$ cat src/rtl/ctc_int_ctrl.sv
// Z80 CTC interrupt controller: latches channel zero-count requests, arbitrates
// them with fixed priority, drives the IEI/IEO daisy chain and the mode-2 vector.
module ctc_int_ctrl #(
  parameter int unsigned N_CH = 4,
  parameter int unsigned CHW  = 2,
  parameter int unsigned DWID = 8
) (
  input  logic            clk,
  input  logic            reset_n,
  input  logic            ce_n,
  input  logic            m1_n,
  input  logic            rd_n,
  input  logic            iorq_n,
  input  logic [CHW-1:0]  a,
  input  logic [DWID-1:0] din,
  input  logic [N_CH-1:0] irq,
  input  logic            iei,
  output logic            ieo,
  output logic            int_n,
  output logic [DWID-1:0] vec,
  output logic            vec_oe,
  output logic [N_CH-1:0] ack,
  output logic [N_CH-1:0] in_service
);

  localparam int unsigned VBW = DWID - CHW - 1;
  localparam logic [DWID-1:0] OP_ED = DWID'(8'hED);
  localparam logic [DWID-1:0] OP_4D = DWID'(8'h4D);

  typedef enum logic {RETI_IDLE, RETI_ED_SEEN} reti_e;

  reti_e           state_q, state_d;
  logic            wr_act_q, inta_act_q, fetch_act_q;
  logic [N_CH-1:0] pend_q, pend_d;
  logic [N_CH-1:0] ie_q, ie_d;
  logic [N_CH-1:0] insvc_q, insvc_d;
  logic [VBW-1:0]  base_q, base_d;
  logic            int_n_q, int_n_d;
  logic            ieo_q, ieo_d;
  logic [DWID-1:0] vec_q, vec_d;
  logic            vec_oe_q, vec_oe_d;
  logic [N_CH-1:0] ack_q, ack_d;

  logic            wr_act, inta_act, fetch_act;
  logic            wr_stb, inta_stb, fetch_stb;
  logic [N_CH-1:0] elig, grant, ack_set, reti_clr;
  logic [CHW-1:0]  k;
  logic            blk;

  assign wr_act    = ~ce_n & ~iorq_n & m1_n & rd_n;
  assign inta_act  = ~m1_n & ~iorq_n;
  assign fetch_act = ~m1_n & ~rd_n & iorq_n;
  assign wr_stb    = wr_act & ~wr_act_q;
  assign inta_stb  = inta_act & ~inta_act_q;
  assign fetch_stb = fetch_act & ~fetch_act_q;

  // A channel is blocked by its own in-service flag and by any higher-priority one.
  always_comb begin
    blk  = 1'b0;
    elig = '0;
    for (int unsigned i = 0; i < N_CH; i++) begin
      blk     = blk | insvc_q[i];
      elig[i] = pend_q[i] & ie_q[i] & ~blk;
    end
  end

  assign grant = elig & (~elig + N_CH'(1));

  always_comb begin
    k = '0;
    for (int unsigned i = 0; i < N_CH; i++) begin
      if (grant[i]) k = CHW'(i);
    end
  end

  always_comb begin
    state_d  = state_q;
    pend_d   = pend_q;
    ie_d     = ie_q;
    base_d   = base_q;
    vec_d    = vec_q;
    vec_oe_d = vec_oe_q & inta_act;
    ack_set  = '0;
    reti_clr = '0;

    if (wr_stb) begin
      if (!din[0]) begin
        base_d = din[DWID-1:CHW+1];
      end else begin
        for (int unsigned i = 0; i < N_CH; i++) begin
          if (a == CHW'(i)) begin
            ie_d[i] = din[DWID-1];
            if (din[1]) pend_d[i] = 1'b0;
          end
        end
      end
    end

    if (inta_stb && iei && !int_n_q && (|elig)) begin
      vec_d    = {base_q, k, 1'b0};
      vec_oe_d = 1'b1;
      ack_set  = grant;
    end

    unique case (state_q)
      RETI_IDLE: begin
        if (fetch_stb && din == OP_ED) state_d = RETI_ED_SEEN;
      end
      RETI_ED_SEEN: begin
        if (fetch_stb) begin
          if (din == OP_4D) begin
            if (iei) reti_clr = insvc_q & (~insvc_q + N_CH'(1));
            state_d = RETI_IDLE;
          end else if (din != OP_ED) begin
            state_d = RETI_IDLE;
          end
        end
      end
      default: state_d = RETI_IDLE;
    endcase

    // New requests are applied last so a same-cycle set beats any clear.
    pend_d  = (pend_d & ~ack_set) | irq;
    insvc_d = (insvc_q | ack_set) & ~reti_clr;
    ack_d   = ack_set;
    int_n_d = ~(iei & (|elig));
    ieo_d   = iei & ~(|insvc_q) & ~(|(pend_q & ie_q));
  end

  always_ff @(posedge clk or negedge reset_n) begin
    if (!reset_n) begin
      state_q     <= RETI_IDLE;
      wr_act_q    <= 1'b0;
      inta_act_q  <= 1'b0;
      fetch_act_q <= 1'b0;
      pend_q      <= '0;
      ie_q        <= '0;
      insvc_q     <= '0;
      base_q      <= '0;
      int_n_q     <= 1'b1;
      ieo_q       <= 1'b0;
      vec_q       <= '0;
      vec_oe_q    <= 1'b0;
      ack_q       <= '0;
    end else begin
      state_q     <= state_d;
      wr_act_q    <= wr_act;
      inta_act_q  <= inta_act;
      fetch_act_q <= fetch_act;
      pend_q      <= pend_d;
      ie_q        <= ie_d;
      insvc_q     <= insvc_d;
      base_q      <= base_d;
      int_n_q     <= int_n_d;
      ieo_q       <= ieo_d;
      vec_q       <= vec_d;
      vec_oe_q    <= vec_oe_d;
      ack_q       <= ack_d;
    end
  end

  assign int_n      = int_n_q;
  assign ieo        = ieo_q;
  assign vec        = vec_q;
  assign vec_oe     = vec_oe_q;
  assign ack        = ack_q;
  assign in_service = insvc_q;

endmodule

$ cat config.mk
export PLATFORM = ihp-sg13g2
export DESIGN_NAME = ctc_int_ctrl
export DESIGN_NICKNAME = d
export VERILOG_FILES = /design/src/rtl/ctc_int_ctrl.sv
export SDC_FILE = /design/constraint.sdc
export NUM_CORES = 1
export LEC_CHECK = 0
export BUFFER_PORTS_ARGS = -buffer_cell sg13g2_buf_2
export CAP_MARGIN = 20
export CORE_MARGIN = 24
export CORE_UTILIZATION = 39
export CTS_BUF_LIST = sg13g2_buf_4 sg13g2_buf_8
export DETAILED_ROUTE_END_ITERATION = 6
export GPL_TIMING_DRIVEN = 1
export PLACE_DENSITY_LB_ADDON = 0.12
export SLEW_MARGIN = 15
export SYNTH_ARGS = -nofsm -noshare
export SYNTH_HDL_FRONTEND = slang
export SYNTH_SLANG_ARGS = --single-unit
$ cat constraint.sdc
create_clock -name clk -period 1.45 [get_ports clk]
set_clock_uncertainty 0.1 [all_clocks]
set_input_delay 0.0725 -clock clk [delete_from_list [all_inputs] [get_ports clk]]
set_output_delay 0.0725 -clock clk [all_outputs]
set_load 0.01 [all_outputs]
==> results of run 1 <==
power breakdown:
group	internal (uW)	switching [uW]
clock	237	219
combinational	146	123
sequential	1420	40.0
cell usage in the layout, fill, tap and decap left out, types with 7 or more instances in the layout:
cell,count
a21o_1,10
buf_1,8
buf_2,39
buf_4,9
dfrbpq_1,35
dlygate4sd3_1,16
inv_1,17
mux2_1,14
nand2_1,11
nand4_1,7
final timing paths:
| path | start | end | slack [ns] | cells past startpoint |
|---|---|---|---|---|
| setup / recovery | ce_n | pend_q[3] | 0.16 | 6 |
| hold / removal | iorq_n | vec_oe | 0.03 | 3 |
| setup reg to reg | in_service[1] | vec[7] | 0.17 | 4 |
| hold reg to reg | vec[2] | vec[2] | 0.19 | 2 |
| max in group asynchronous | reset_n | ie_q[2] | 0.51 | 4 |
| min in group asynchronous | reset_n | ie_q[0] | 0.36 | 2 |
layout make-up:
| class | instances | area share [%] |
|---|---|---|
| clock buffer | 9 | 3.61 |
| tie | 1 | 0.201 |
| clock inverter | 5 | 0.752 |
| inverter | 12 | 1.80 |
| multi-input combinational | 86 | 27.7 |
| timing repair buffer | 63 | 18.6 |
| sequential | 35 | 47.4 |
flip-flops by register name, indices dropped and copies added (netlist names), 4 cells and up:
| signal | cells |
|---|---|
| pend_q | 4 |
| in_service | 4 |
| ie_q | 4 |
| ack | 4 |
| vec | 7 |
| base_q | 5 |
per-stage QoR:
stage / hold WS [ns] / cell area, um2
3_3_place_gp: 0.107 / 3200
2_1_floorplan: 0.0284 / 2810
4_1_cts: 0.0137 / 3620
5_1_grt: 0.0242 / 3620
3_5_place_dp: 0.111 / 3200
6_report: 0.0254 / 3620
routing by layer:
metal / part of all wire [%] / vias to the layer above / global-route usage, %
Metal1: - / 656 / -
Metal2: 50 / 546 / 10.2
Metal3: 49 / 13 / 8.36
Metal4: 0.62 / 0 / 0
Metal5: 0 / - / 0
logic make-up after synthesis:
kind of cell	after synthesis	synth area share, %
other cells	1	0.259
mux	14	9.06
buf+inv	14	2.91
compound gates	20	8.21
flops	35	61.1
simple gates	52	18.4
worst max-delay path: cells and delay by family:
kind,cells,cell delay (ns)
AO/OA/AOI/OAI,2,0.26
buffers and inverters,2,0.43
AND/OR/NAND/NOR,2,0.53
==> metrics.txt, run 1 <==
leakage 0.211 uW; drc violations 0; Area growth, synth to finish 29.0%; critical path, cell by cell dlygate4sd3_1, buf_2, nand2b_1, nor4_1, a21oi_1, a21o_1; pwr dens 605 nW/um2; Slowest-stage cell, CP nor4_1; # IOs 40; fmax a little under 800 MHz; DRT Metal2 WL around 2700 um; Worst-Margin Slew 0.371 ns; CTS tree done; leading area contributor after synthesis dfrbpq_1; Worst setup SP type input pin; Num CTS Buffers 9; TAP cells 0; Initial Util 41.8%; drt total wl 5470 um; CP Max Fanout 4; Mapped Cells about 140; PortBufs 38; Crit. End Element register; HP Class in2reg; CTS Buffer Depth 2; core area between 6000 and 7000 um2; area of the multi-input gates roughly 1000 um2; DR WL/cell 25.9 um; Seq. cell area 1710 um2; Cell Area, Synth 2810 um2; DR WL Metal4 34 um; largest net degree at the start of global routing 9; DR iter-0 viols 55; total power around 2200 uW; Final Cycle Share 89.2%; max-fanout violation count 0; register area share after synthesis ~61%; initial antenna violation count 0; Non-Filler Instances 211; worst vdd ir about 2.8 mV; htree depth 3; Die W 133 um; Clock Root Buffer buf_4; synth cell count leaders 35 x dfrbpq_1, 14 x mux2_1, 12 x inv_1, 11 x nand2_1, 10 x a21o_1; All-Layer GR Usage 4.60%; Pre-antenna DRT Iters 4; count of cell types in the netlist 24; CTS clock-pin slew for the worst setup and hold paths 0.04 ns; max incr delay on CP 0.37 ns; n_diodes 0; Vias/cell 5.76; Final nets 229; Final ANT Viol Nets 0; Mapped Avg Cell Area 20.6 um2; #FFs+latches synth 35; # setup viols final 0; routed vias 1,215; number of max-cap violations 0; Routed Metal3 length 2700 um; final number of max-transition violations 0; post-synth net total about 160; HPWL Detailed 4300 um; gp weighted congestion 0.487; Yosys top cell area share 61.1%; PnR worst setup slack 0.156 ns; gr ovfl total 0; global-route wire length before repair just under 9000 um; share of layout cells above drive strength 1 25.1%; Crit Path Class in2reg; placed cells 181; Post-CTS Hold Buffers 16; vias in the first global route ~1,400; WP data required ~1.5 ns; top cells by area, synth dfrbpq_1 61%, mux2_1 9.1%, a21o_1 4.5%; CTS Sinks 35; Sum Neg Setup Slack 0 ns; worst slack, placed 0.203 ns; Post-CTS Setup Bufs 0; Die Area 17,600 um2; Warnings, synthesis 1; Filler cells 382; status finished, final reports clean; dominant synthesized flop cell dfrbpq_1; post-layout util 54.0%; Worst EP arrival 1.30 ns; Clock Latency Late Sink 0.22 ns; top-count cell post-synth dfrbpq_1; DIE HEIGHT 133 um; RSZ-0062 raised after global routing no; Final Hold Viols 0; CTS resizes 0; Cell Rows 21; relative slew slack 85.2%; Final min period 1.29 ns
Power figures use the tool's default switching activity.
==> run 2, diff against run 1 <==
- CORE_UTILIZATION: 39 -> 54
==> metrics.txt, run 2 (synthesis results as in run 1) <==
status finished, final reports clean; leakage 0.106 uW; Clock Latency Late Sink 0.22 ns; CP Max Fanout 4; Worst-Margin Slew between 0.4 and 0.5 ns; Worst EP arrival 1.40 ns; HPWL Detailed 4380 um; n_diodes 0; number of max-cap violations 0; PortBufs 38; gr ovfl total 0; Net Sw Power between 300 and 400 uW; Worst path depth 6; Vias/cell approximately 6.0; Num CTS Buffers 9; Worst setup SP type input pin; All-Layer GR Usage between 5 and 6%; CTS Buffer Depth 2; vias in the first global route 1,311; final number of max-transition violations 0; placed cells between 150 and 200; share of layout cells above drive strength 1 25.4%; max incr delay on CP 0.42 ns; htree depth 3; Final Cycle Share 96.7%; drc violations 0; CTS Sinks 35; Pre-antenna DRT Iters 4; max-fanout violation count 0; # setup viols final 0; initial antenna violation count 0; buffer and inverter count on the worst path 2; Non-Filler Instances 209; Comb pwr share about 12%; Final nets 227; hold path depth 3; fmax around 700 MHz; RSZ-0062 raised after global routing no; largest net degree at the start of global routing 9; Cell Rows 18; TAP cells 0; Die W 120 um; Final min period 1.40 ns; Cell Int Power 1810 uW; post-layout util 73.4%; DR WL/cell 27.2 um; commonest non-fill, non-tap cell in the layout buf_2; Area growth, synth to finish 28.2%; Final Hold Viols 0; Largest delay share family, worst path simple AND/OR/NAND/NOR gates; gp weighted congestion 0.513; worst vdd ir about 7.1 mV; Crit. End Element register; CTS tree done; Sw Share 17.5%; Post-CTS Setup Bufs 0; drt total wl roughly 5700 um; core area between 4000 and 5000 um2; Final ANT Viol Nets 0; global-route wire length before repair 8920 um; Slowest-stage cell, CP nor4_1; relative slew slack between 80% and 90%; Sum Neg Setup Slack 0 ns; Flop pwr share 66.9%; pwr dens between 600 and 700 nW/um2; Initial Util 57.3%; Filler cells 215; critical path, cell by cell dlygate4sd3_1, buf_2, nand2b_1, nor4_1, a21oi_1, a21o_1; # IOs 40; Die Area ~14,000 um2; Crit Path Class in2reg; DR iter-0 viols between 80 and 90; Clock Root Buffer buf_4; highest-count cells in the layout ignoring fill and taps 39 x buf_2, 35 x dfrbpq_1, 17 x inv_1, 15 x dlygate4sd3_1, 14 x mux2_1; max reg flops 7; CTS clock-pin slew for the worst setup and hold paths 0.04 ns; routed vias between 1,000 and 1,500; DIE HEIGHT ~120 um; clock share of power 20.6%; HP Class in2reg; WP data required 1.45 ns; R2R depth 4
## run 2: cell count changes in the layout (fill, tap and decap cells not counted)
cell           before  now
buf_1               8    7
dlygate4sd3_1      16   15
## run 2: final cells by class
cell class	instances	area, um2	share of cell area, %
sequential	35	1710	47.7
multi-input combinational	86	1000	27.9
tie	1	7.26	0.202
clock buffer	9	131	3.63
clock inverter	5	27.2	0.757
timing repair buffer	61	650	18.1
inverter	12	65.3	1.82
## run 2: power by group through the flow
| stage | sequential (uW) | combinational, uW | clock [uW] |
|---|---|---|---|
| finish | 1470 | 273 | 452 |
| global route | 1480 | 301 | 502 |
| CTS | 1470 | 273 | 465 |
| detailed placement | 1480 | 247 | 0 |
| global placement | 1480 | 240 | 0 |
| floorplan | 1480 | 126 | 0 |
## run 2: per-layer routing
layer	part of all wire [%]	GRT usage (%)	routed length (um)	vias up
Metal1	-	-	-	652
Metal4	2.9	0	163	0
Metal2	54	15.2	3050	563
Metal3	43	8.83	2470	30
Metal5	0	0	0	-
## run 2: final timing paths
check	start	to	slack (ns)
max	m1_n	pend_q[3]	0.05
min	ce_n	wr_act_q	0.01
max reg2reg	in_service[1]	vec[6]	0.18
min reg2reg	vec[2]	vec[2]	0.21
max in group asynchronous	reset_n	base_q[3]	0.49
min in group asynchronous	reset_n	ack[0]	0.35
## run 2: worst reg2reg max path, stage delays in order (launching register included)
cell,delay (ns)
dfrbpq_1,0.22
nor4_2,0.21
a22oi_1,0.21
a21oi_2,0.20
mux2_1,0.21
## run 2: metrics by stage
stage / setup slack, ns / power, uW / hold WS (ns) / instance area, um2
3_3_place_gp: 0.273 / 1720 / 0.106 / 3190
4_1_cts: 0.0979 / 2200 / 0.00771 / 3600
3_5_place_dp: 0.220 / 1730 / 0.117 / 3190
6_report: 0.0474 / 2190 / 0.0132 / 3600
2_1_floorplan: 0.304 / 1610 / 0.0284 / 2810
5_1_grt: 0.00180 / 2280 / 0.0140 / 3600
## run 2: what timing repair did
action / CTS / global route
endpoints found under the hold margin: 21 / 0
resized for setup: 0 / 0
hold buffers: 15 / 0
==> run 3, diff against run 2 <==
- BUFFER_PORTS_ARGS: -buffer_cell sg13g2_buf_2 -> -buffer_cell sg13g2_buf_1
==> metrics.txt, run 3 (synthesis results as in run 1) <==
status finished, final reports clean; Post-CTS Setup Bufs 0; Sw Share between 10% and 20%; Die Area about 14,000 um2; Cell Int Power 1790 uW; RSZ-0062 raised after global routing no; PortBufs 38; Flop pwr share between 60% and 70%; leakage 0.108 uW; Area growth, synth to finish 25.5%; Comb pwr share 11.4%; Crit. End Element register; CP Max Fanout 4; HPWL Detailed 4010 um; Final Hold Viols 0; Final Cycle Share 90.1%; CTS Sinks 35; TAP cells 0; worst slack, placed 0.231 ns; initial antenna violation count 0; CTS Buffer Depth 2; largest net degree at the start of global routing 9; n_diodes 0; PnR worst setup slack 0.144 ns; Final min period 1.31 ns; DIE HEIGHT 120 um; Sum Neg Setup Slack 0 ns; Clock Latency Late Sink 0.22 ns; Cell Rows 18; final number of max-transition violations 0; Vias/cell 5.65; clock share of power 21.1%; # IOs 40; max-fanout violation count 0; max incr delay on CP between 0.3 and 0.4 ns; DR iter-0 viols 39; CTS clock-pin slew for the worst setup and hold paths around 0.040 ns; vias in the first global route 1,253; pwr dens 616 nW/um2; buffer and inverter count on the worst path 2; Pre-antenna DRT Iters 4; commonest non-fill, non-tap cell in the layout buf_1; placed cells 184; Worst EP arrival 1.31 ns; Final ANT Viol Nets 0; drt total wl ~5100 um; relative slew slack 84.1%; # setup viols final 0; post-layout util ~72%; Die W 120 um; Slowest-stage cell, CP nor4_1; Non-Filler Instances 211; highest-count cells in the layout ignoring fill and taps 50 x buf_1, 35 x dfrbpq_1, 17 x inv_1, 14 x mux2_1, 13 x dlygate4sd3_1; max reg flops 7; Worst setup SP type input pin; drc violations 0; All-Layer GR Usage 5.20%; Largest delay share family, worst path simple AND/OR/NAND/NOR gates; routed vias 1,192; gr ovfl total 0; HP Class in2reg; htree depth 3; Net Sw Power 380 uW; Clock Root Buffer buf_4; CTS tree done; core area 4900 um2; worst vdd ir about 4.3 mV; fmax 766 MHz; Final nets 229; Num CTS Buffers 9; number of max-cap violations 0; Initial Util 57.3%; WP data required 1.45 ns; Worst-Margin Slew approximately 0.4 ns; critical path, cell by cell dlygate4sd3_1, buf_1, nand2b_1, nor4_1, a21oi_1, a21o_1; gp weighted congestion roughly 0.5; DR WL/cell ~24 um; share of layout cells above drive strength 1 6.64%; Crit Path Class in2reg; global-route wire length before repair 7890 um
-- run 3: cell count changes in the layout (fill, tap and decap cells not counted), sizes merged --
cell and change:
buf +4, dlygate4sd3 -2
-- run 3: path summary, 6_finish.rpt --
| path | startpoint | end | slack, ns | depth (start not counted) |
|---|---|---|---|---|
| hold / removal | ce_n | wr_act_q | 0.006 | 3 |
| min in group asynchronous | reset_n | in_service[0] | 0.14 | 2 |
| max in group asynchronous | reset_n | base_q[4] | 0.83 | 3 |
| hold reg to reg | vec[2] | vec[2] | 0.19 | 2 |
| setup reg to reg | in_service[1] | vec[6] | 0.20 | 4 |
| setup / recovery | rd_n | pend_q[3] | 0.14 | 6 |
-- run 3: final cells by class --
cell class                      count  area, um2
Fill cell                         221       1380
Clock inverter                      5       27.2
Timing Repair Buffer               63        575
Inverter                           12       65.3
Tie cell                            1       7.26
Multi-Input combinational cell     86       1000
Sequential cell                    35       1710
Clock buffer                        9        131
-- run 3: power groups by stage --
| stage | sequential, uW | combinational [uW] | clock [uW] |
|---|---|---|---|
| floorplan | 1480 | 126 | 0 |
| global placement | 1480 | 223 | 0 |
| detailed placement | 1480 | 227 | 0 |
| CTS | 1470 | 249 | 467 |
| global route | 1470 | 274 | 511 |
| finish | 1460 | 247 | 458 |
-- run 3: tightest hold or removal path, cell delays in order --
cell      delay, ns
buf_1          0.05
nand2b_1       0.11
nor2_1         0.06
-- run 3: metal layers --
metal,routed length [um],global-route usage [%]
Metal3,2380,8.55
Metal4,35,0
Metal5,0,0
Metal2,2630,12.7
-- run 3: repair_timing --
item,4_1_cts,5_1_grt
hold endpoints to repair,13,0
setup endpoints to repair,0,0
hold buffers,13,0
gates resized for setup,0,0
-- run 3: per-stage QoR --
stage	hold slack, ns	power, uW	area (um2)
finish	0.00576	2170	3520
global route	0.00707	2260	3520
CTS	0.00212	2180	3520
detailed placement	0.128	1710	3150
global placement	0.122	1700	3150
floorplan	0.0284	1610	2810
